### src/rtl/vga_mem_arbiter.sv
// vga_mem_arbiter: shares one synchronous single-port character/pixel memory
// between the VGA display fetch port and a host update port.
//
// Display fetches have absolute priority and a fixed read latency of RD_LAT+1
// clocks. The host is served only on cycles the display leaves free, and never
// on two consecutive edges.
//
// Build option: define VGA_ARB_BLANK_ONLY_EN to restrict host grants to cycles
// where disp_active = 0 (blanking only). Undefined by default, in which case
// disp_active is ignored.
//
// Host handshake: host_req is held high with host_we/host_addr/host_wdata
// stable until host_ack pulses for one cycle. In the cycle after host_ack the
// host either drops host_req or presents its next request. The arbiter never
// grants in that cycle, so a held request cannot be acked twice. Read data
// returns later on host_rdata with a one-cycle host_rvalid pulse.
//
// dbg_state_o exposes the FSM state: 0 = IDLE, 1 = DISP, 2 = HOST.

module vga_mem_arbiter #(
  parameter int AW     = 11,
  parameter int DW     = 8,
  parameter int RD_LAT = 1
) (
  input  logic          clk,
  input  logic          rst_n,
  input  logic          disp_req,
  input  logic [AW-1:0] disp_addr,
  input  logic          disp_active,
  output logic [DW-1:0] disp_data,
  output logic          disp_valid,
  input  logic          host_req,
  input  logic          host_we,
  input  logic [AW-1:0] host_addr,
  input  logic [DW-1:0] host_wdata,
  output logic          host_ack,
  output logic [DW-1:0] host_rdata,
  output logic          host_rvalid,
  output logic [AW-1:0] mem_addr,
  output logic          mem_we,
  output logic [DW-1:0] mem_wdata,
  input  logic [DW-1:0] mem_rdata,
  output logic [1:0]    dbg_state_o
);

  // The tag shift register and the memory model around it only make sense
  // for one or two cycles of memory read latency.
  if (RD_LAT < 1 || RD_LAT > 2) begin : g_rd_lat_check
    $error("vga_mem_arbiter: RD_LAT must be 1 or 2");
  end

  // State records who owns the access issued at the last edge.
  typedef enum logic [1:0] {
    ST_IDLE = 2'd0,
    ST_DISP = 2'd1,
    ST_HOST = 2'd2
  } state_e;

  state_e state_q, state_d;

  logic [AW-1:0] mem_addr_q,  mem_addr_d;
  logic          mem_we_q,    mem_we_d;
  logic [DW-1:0] mem_wdata_q, mem_wdata_d;
  logic          host_ack_q,  host_ack_d;

  // Owner tags travel alongside the memory access; the tag leaving stage
  // RD_LAT says who the current mem_rdata belongs to.
  logic [RD_LAT:0] disp_tag_q;
  logic [RD_LAT:0] hrd_tag_q;
  logic            disp_tag_d;
  logic            hrd_tag_d;

  logic [DW-1:0] disp_data_q;
  logic          disp_valid_q;
  logic [DW-1:0] host_rdata_q;
  logic          host_rvalid_q;

  logic host_ok;

`ifdef VGA_ARB_BLANK_ONLY_EN
  // Host writes during the visible region would tear the picture.
  assign host_ok = ~disp_active;
`else
  logic unused_disp_active;
  assign unused_disp_active = disp_active;
  assign host_ok            = 1'b1;
`endif

  // State register.
  always_ff @(posedge clk or negedge rst_n) begin
    if (!rst_n) begin
      state_q <= ST_IDLE;
    end else begin
      state_q <= state_d;
    end
  end

  // Next owner: display first, then host unless it owned the last edge.
  always_comb begin
    state_d = ST_IDLE;
    if (disp_req) begin
      state_d = ST_DISP;
    end else if (host_req && (state_q != ST_HOST) && host_ok) begin
      state_d = ST_HOST;
    end
  end

  // Memory-port values and tags that go with the chosen owner.
  always_comb begin
    mem_addr_d  = mem_addr_q;
    mem_we_d    = 1'b0;
    mem_wdata_d = mem_wdata_q;
    host_ack_d  = 1'b0;
    disp_tag_d  = 1'b0;
    hrd_tag_d   = 1'b0;
    case (state_d)
      ST_DISP: begin
        mem_addr_d = disp_addr;
        disp_tag_d = 1'b1;
      end
      ST_HOST: begin
        mem_addr_d  = host_addr;
        mem_we_d    = host_we;
        mem_wdata_d = host_wdata;
        host_ack_d  = 1'b1;
        hrd_tag_d   = ~host_we;
      end
      default: begin
      end
    endcase
  end

  // Registered memory port and host acknowledge.
  always_ff @(posedge clk or negedge rst_n) begin
    if (!rst_n) begin
      mem_addr_q  <= '0;
      mem_we_q    <= 1'b0;
      mem_wdata_q <= '0;
      host_ack_q  <= 1'b0;
    end else begin
      mem_addr_q  <= mem_addr_d;
      mem_we_q    <= mem_we_d;
      mem_wdata_q <= mem_wdata_d;
      host_ack_q  <= host_ack_d;
    end
  end

  // Owner tag pipeline; reset discards anything in flight.
  always_ff @(posedge clk or negedge rst_n) begin
    if (!rst_n) begin
      disp_tag_q <= '0;
      hrd_tag_q  <= '0;
    end else begin
      disp_tag_q <= {disp_tag_q[RD_LAT-1:0], disp_tag_d};
      hrd_tag_q  <= {hrd_tag_q[RD_LAT-1:0], hrd_tag_d};
    end
  end

  // Steer returning read data to its owner and pulse the matching valid.
  always_ff @(posedge clk or negedge rst_n) begin
    if (!rst_n) begin
      disp_data_q   <= '0;
      disp_valid_q  <= 1'b0;
      host_rdata_q  <= '0;
      host_rvalid_q <= 1'b0;
    end else begin
      disp_valid_q  <= disp_tag_q[RD_LAT];
      host_rvalid_q <= hrd_tag_q[RD_LAT];
      if (disp_tag_q[RD_LAT]) begin
        disp_data_q <= mem_rdata;
      end
      if (hrd_tag_q[RD_LAT]) begin
        host_rdata_q <= mem_rdata;
      end
    end
  end

  assign mem_addr    = mem_addr_q;
  assign mem_we      = mem_we_q;
  assign mem_wdata   = mem_wdata_q;
  assign host_ack    = host_ack_q;
  assign disp_data   = disp_data_q;
  assign disp_valid  = disp_valid_q;
  assign host_rdata  = host_rdata_q;
  assign host_rvalid = host_rvalid_q;
  assign dbg_state_o = state_q;

endmodule

### config.mk
export PLATFORM = asap7
export DESIGN_NAME = vga_mem_arbiter
export DESIGN_NICKNAME = d
export VERILOG_FILES = /design/src/rtl/vga_mem_arbiter.sv
export SDC_FILE = /design/constraint.sdc
export NUM_CORES = 1
export LEC_CHECK = 0
export ABC_CLOCK_PERIOD_IN_PS = 311
export BUFFER_PORTS_ARGS = -buffer_cell BUFx4_ASAP7_75t_R
export CORE_MARGIN = 0.75
export CORE_UTILIZATION = 35
export CORNER = TC
export DETAILED_ROUTE_END_ITERATION = 6
export PLACE_DENSITY = 0.58
export SYNTH_ARGS = -nofsm -noshare
export SYNTH_HDL_FRONTEND = slang
export SYNTH_SLANG_ARGS = --single-unit
### constraint.sdc
# times in ps, capacitances in fF
create_clock -name clk -period 311 [get_ports clk]
set_input_delay 46.65 -clock clk [delete_from_list [all_inputs] [get_ports clk]]
set_output_delay 46.65 -clock clk [all_outputs]
set_load 5 [all_outputs]
# Yosys cells after proc, flatten, opt, wreduce, memory -nomap -nowiden
# Index checks and enable logic that the tools add are counted.
[classes] reduce_logical=2 muxes=7 n_eq_ne=3 bitwise=1
[ops] op="$pmux W11 S2" count=1
[ops] op="$mux W1" count=4
[ops] op="$mux W2" count=2
[ops] op="$eq A2 B1 Y1 const B" count=1
[ops] op="$eq A2 B2 Y1 const B" count=1
[ops] op="$ne A2 B2 Y1 const B" count=1
[ops] op="$reduce_bool A2 Y1" count=1
[ops] op="$logic_and A1 B1 Y1" count=1
[ops] op="$not A1 Y1" count=1
[totals] ff_bits=45 word_cells=24 inputBits=44 output_inout_bits=41

# Longest topological paths before layout
# Gate-level depths: netlist (run 1).
[logic_depth] ltp_word=6 ltp_mapped=5 depth_no_buf=4

# Worst setup path before layout (run 1)
# Ideal clock, no wire load.
[synth_path] kind="register to register" from="reg, netlist name disp_tag_q[0]" to="reg mem_addr_q[2] (netlist: mem_addr[2])" stages_incl_launch_ff=6 arrival_ps=171.9 setup_time_ps=18.9 path_slack_ps=120.2 n_path_buf=1 period_less_slack_ps=190.8 t_required_ps=292.1 cell_sequence="DFFASRHQNx1 INVx2 OA211x2 NOR2x1 BUFx2 AO21x2"
[synth_rtl] element="end signal: assignment" line="141" source="mem_addr_q <= mem_addr_d;"
[synth_rtl] element="end: declaration" line="61" source="logic [AW-1:0] mem_addr_q, mem_addr_d;"

==> results.md, run 1 <==
* DPL Wire Length at 387 um
* Fillers at 407
* Chip Width at slightly above 10 um
* Crit path launch type: register
* Max VDD drop at 2.93 mV
* Minimum clock period at 225 ps
* Worst Hold Class: in2async
* Boundary Pins at 85
* Number of nets in the layout at roughly 340
* PwrDens at 10000 nW/um^2
* GRT Overall Usage at 6.61%
* Seq cells post-synth at 43
* Pin count of the biggest net entering global routing at 44
* Total area of sequential cells at 16.3 um^2
* Total CTS buffers at 5
* CTS max path bufs at 2
* Row count at 31
* Crit Path Max Fanout at 19
* Commonest cells after routing, fill and taps aside: BUFx4 (83), INVx1 (44), DFFASRHQNx1 (43), TIEHIx1 (43), AO21x1 (34)
* Leak at 0.0255 uW
* Slew margin rel. at 67.2%
* IO Port Bufs at just over 80
* Final hold vios at 0
* Die H at 10.1 um
* WL final at 518 um
* Max Fclk at 4.44 GHz
* Yosys cell types at 13
* Layout area overhead at 47.4%
* Remaining DRCs at 0
* Slew Viols, Final at 0
* Worst Path Arrival at 263 ps
* Global route overflow at 0
* Sink Count at 43
* Clock transition at path regs at between 30 and 40 ps
* Die footprint at 103 um^2
* CTS tree: built
* RSZ-0062 raised after global routing: no
* CTS root buf: BUFx2
* Gpl congestion at 0.524
* H-tree level count at 2
* Worst Clk Skew at 4.53 ps
* Critical path class: reg2reg
* Top cells by area in the synthesized netlist: DFFASRHQNx1 (63%), AO21x1 (11%), INVx1 (7.4%), AND2x2 (6.0%), AO22x1 (5.5%)
* Antenna Nets Post-Route at 0
* Post-CTS Repair Setup Buffers at 0
* Wire per inst at 1.44 um
* Detailed-route vias per instance at 5.07
* Max-Cap Viols at 0
* Status: finished, final reports clean
* Cells after Synth at about 170
* Crit path capture type: register
* Via Count at 1826
* Setup Viol. Count Final at 0
* Placed insts at 351
* Sequential element share of the synthesized area at 62.5%
* Share of the synthesized area in the top cell type at 62.5%
* M4 Routed Length at 53 um
* WL M3 at 241 um
* # diodes at 0
* Syn avg cell area at 0.152 um^2
* Initial Utilization at 36.3%
* M2 Wirelength at 184 um
* Pre-antenna DRT Iters at 2
* Via count of the first global-routing pass at 1874
* Share of cells above drive strength 1 at approximately two fifths
* WP data required at 348 ps
* Multi-input logic area at 7.00 um^2
* Synth Cell Area at 26.1 um^2
* Setup tns final at 0 ps
* Final worst-path cycle share at 72.4%
* Commonest non-fill, non-tap cell in the layout: BUFx4
* Clock Latency Late Sink at roughly 54 ps
* Slew @ Worst Pin at 105 ps
* First-pass GRT wire length at about 830 um
* Synth area leader: DFFASRHQNx1
* CORE AREA at 71.9 um^2
* Synth warn at 1
* Final Non-Filler Cells at 360
* Iter 0 DRT Violations at 18
state kept, by name, summed over array words and instances, names as in the netlist:
signal and cells:
disp_data 8, disp_valid 1, host_ack 1, hrd_tag_q 2, mem_addr 11, mem_wdata 8
mem_we 1, host_rdata 8, disp_tag_q 2, host_rvalid 1
Yosys cell counts:
| cell type | instances |
|---|---|
| BUFx6f | 1 |
| AO21x1 | 34 |
| INVx1 | 44 |
| DFFASRHQNx1 | 43 |
| OA211x2 | 1 |
| BUFx3 | 1 |
| AO21x2 | 1 |
| AO22x1 | 11 |
| TIEHIx1 | 1 |
| NOR2x1 | 9 |
| AND2x2 | 18 |
| BUFx2 | 7 |
| INVx2 | 1 |
final cells by class:
class	instances	area share [%]
tie cells	43	4.90
flip-flops and latches	43	42.4
repair buffers	85	22.5
inverters	45	5.16
clock buffers	7	1.94
multi-input cells	74	18.2
clock inverters	1	0.190
well taps	62	4.71
report_power, final:
part | switching [uW] | internal [uW] | leakage [uW] | total [uW]
Sequential | 8.17 | 149 | 0.00734 | 157
Clock | 52.5 | 42.0 | 0.000964 | 94.4
Combinational | 69.0 | 64.6 | 0.0172 | 134
layer usage:
layer	GRT usage (%)	part of all wire (%)	vias to the layer above
M1	-	-	726
M2	12.9	36	940
M3	13.2	47	113
M4	3.41	10	47
M5	3.01	7.5	0
M6	0	0	0
M7	0	0	-
what timing repair did:
action | in CTS | in global routing
hold endpoints to repair | 0 | 1
hold buffers | 0 | 1
gates resized for setup | 0 | 0
metrics by stage:
stage          hold WS (ps)  power [uW]  setup WS, ps  utilization [%]  area (um^2)
2_1_floorplan          25.5         242           120                -         27.9
3_3_place_gp           47.0         295          67.3             52.2         37.5
3_5_place_dp           47.9         296          66.9             52.2         37.5
4_1_cts                2.04         389          85.6             53.4         38.3
5_1_grt               0.917         400          78.2             53.5         38.4
6_report               2.18         385          85.9             53.5         38.4
critical path, cell delays in order, from the launching register on:
cell and delay, ps:
DFFASRHQNx1 65, INVx2 12, OA211x2 48, BUFx3 44, NOR2x1 16, AO21x1 19
worst paths after layout:
path                               startpoint      endpoint  slack (ps)  cells after the start
max in group asynchronous               rst_n  mem_wdata[2]         275                      1
min in group clk                 mem_rdata[4]  disp_data[4]          12                      2
worst max register to register  disp_tag_q[0]  mem_wdata[2]          86                      5
worst min register to register   hrd_tag_q[0]  hrd_tag_q[1]          46                      1
worst min-delay path                    rst_n  disp_data[0]           2                      1
worst max-delay path            disp_tag_q[0]  mem_wdata[2]          86                      5
logic make-up (layout without fill, tap and decap cells):
kind of cell	after synthesis	in the layout	synth area share (%)
simple gates	27	27	9.06
other cells	1	43	0.168
compound gates	47	47	17.8
buf+inv	54	138	10.5
flops	43	43	62.5
(Power assumes the default switching activity.)
==> run 2: changes to the inputs <==
ABC_CLOCK_PERIOD_IN_PS = 200   (was 311)
PLACE_DENSITY = 0.6   (was 0.58)
clock period = 200 ps   (was 311 ps; I/O delays follow)
==> results.md, run 2 (synthesis gave the netlist of run 1 again) <==
* Worst Hold Class: in2async
* RSZ-0062 raised after global routing: yes
* Commonest non-fill, non-tap cell in the layout: BUFx4
* Remaining DRCs at 0
* First-pass GRT wire length at 858 um
* Die footprint at 103 um^2
* Boundary Pins at 85
* Chip Width at 10.1 um
* Clock transition at path regs at approximately 36 ps
* Layout area overhead at 59.2%
* WL M3 at 242 um
* CP max stage cell: DFFASRHQNx1
* Final hold slack at 1.66 ps
* Crit path capture type: register
* Share of cells above drive strength 1 at a little under half
* PwrDens at 15000 nW/um^2
* Die H at 10.1 um
* Via count of the first global-routing pass at around 2000
* Final worst-path cycle share at ~100%
* Detailed-route vias per instance at 5.09
* Global route overflow at 0
* Initial Utilization at 36.3%
* Worst Path Arrival at 238 ps
* WL final at 532 um
* Crit path launch type: register
* Placed inst area at 38.0 um^2
* Crit Path Max Fanout at 19
* Gpl congestion at between 0.5 and 0.6
* Pre-antenna DRT Iters at 2
* GRT Overall Usage at 6.64%
* Via Count at 1984
* Iter 0 DRT Violations at 12
* Max-Cap Viols at 0
* WP data required at 238 ps
* Commonest cells after routing, fill and taps aside: BUFx4 (65), INVx1 (43), DFFASRHQNx1 (43), TIEHIx1 (43), AO21x1 (34)
* CP peak stage delay at between 60 and 70 ps
* Minimum clock period at 200 ps
* Row count at 31
* # diodes at 0
* CTS tree: built
* Clock Latency Late Sink at 53 ps
* CTS root buf: BUFx2
* Largest register FFs at 11
* Leak at approximately 0.029 uW
* Total chip power at a little over 600 uW
* Crit-path cells: INVx2 -> OA211x2 -> BUFx6f -> NOR2x1 -> AO21x1
* IO Port Bufs at between 80 and 90
* Post-route cell area at ~41 um^2
* Max VDD drop at 3.58 mV
* Worst Clk Skew at just over 5 ps
* Max Fclk at 5.00 GHz
* Sink Count at 43
* Setup Viol. Count Final at 0
* Wire per inst at 1.36 um
* Status: finished, final reports clean
* Final Non-Filler Cells at 390
* CTS max path bufs at 2
* Pin count of the biggest net entering global routing at 44
* Slew @ Worst Pin at between 100 and 150 ps
* Slew margin rel. at between 60% and 70%
* Number of nets in the layout at 372
* H-tree level count at 2
* M2 Wirelength at around 200 um
* Total CTS buffers at 5
* Critical path class: reg2reg
* Placed insts at 355
* DPL Wire Length at 388 um
* M4 Routed Length at 53 um
* Final hold vios at 0
* Slew Viols, Final at 0
* CORE AREA at 71.9 um^2
* CP delay by family, top: flip-flops
* CP Buf/Inv Count at 2
* Finished Core Util at 57.7%
* Antenna Nets Post-Route at 0
[run 2: worst register-to-register path, delay by kind of cell (launching register included)]
kind	cells	stage delay (ps)
AOI/OAI and AO/OA	2	60
buffers and inverters	2	42
DFF	1	64
and+or+nand+nor	1	19
[run 2: layout make-up]
class                           count  area [um^2]
Clock buffer                        7        0.744
Tie cell                           43         1.88
Sequential cell                    43         16.3
Tap cell                           62         1.81
Timing Repair Buffer              116         11.7
Inverter                           45         2.00
Fill cell                         410         30.4
Multi-Input combinational cell     74         7.09
[run 2: repair_timing]
item,CTS,global route
pin swaps,0,1
hold endpoints to repair,69,0
setup buffers,5,5
hold buffers,18,0
gates resized for setup,3,26
setup endpoints to repair,20,34
[run 2: routing by layer]
layer	global-route usage (%)	part of all wire, %	vias to the layer above
M1	-	-	787
M2	14.5	38	1033
M3	12.4	45	116
M4	3.08	10	48
M5	2.84	6.4	0
M6	0	0	0
M7	0	0	-
[run 2: per-stage QoR]
step	TNS [ps]	setup slack, ps
after floorplan	0	9.22
after global placement	-1.50	-1.50
after detailed placement	-2.68	-2.08
after CTS	-8.21	-4.12
after global routing	-86.3	-6.29
final	0	0.0609
[run 2: final timing paths]
path	cells after the start	endpoint	slack (ps)	from
min in group clk	2	disp_tag_q[0]	7	disp_req
hold reg to reg	1	hrd_tag_q[1]	41	hrd_tag_q[0]
setup / recovery	5	mem_wdata[3]	0.06	disp_tag_q[0]
max in group asynchronous	2	disp_tag_q[0]	160	rst_n
setup reg to reg	5	mem_wdata[3]	0.06	disp_tag_q[0]
hold / removal	2	disp_valid	2	rst_n
[run 2: power breakdown]
| part | leakage, uW | total [uW] | switching (uW) | internal (uW) |
|---|---|---|---|---|
| registers | 0.00734 | 243 | 10.7 | 232 |
| clock network | 0.000887 | 140 | 77.0 | 63.2 |
| logic | 0.0213 | 239 | 117 | 122 |
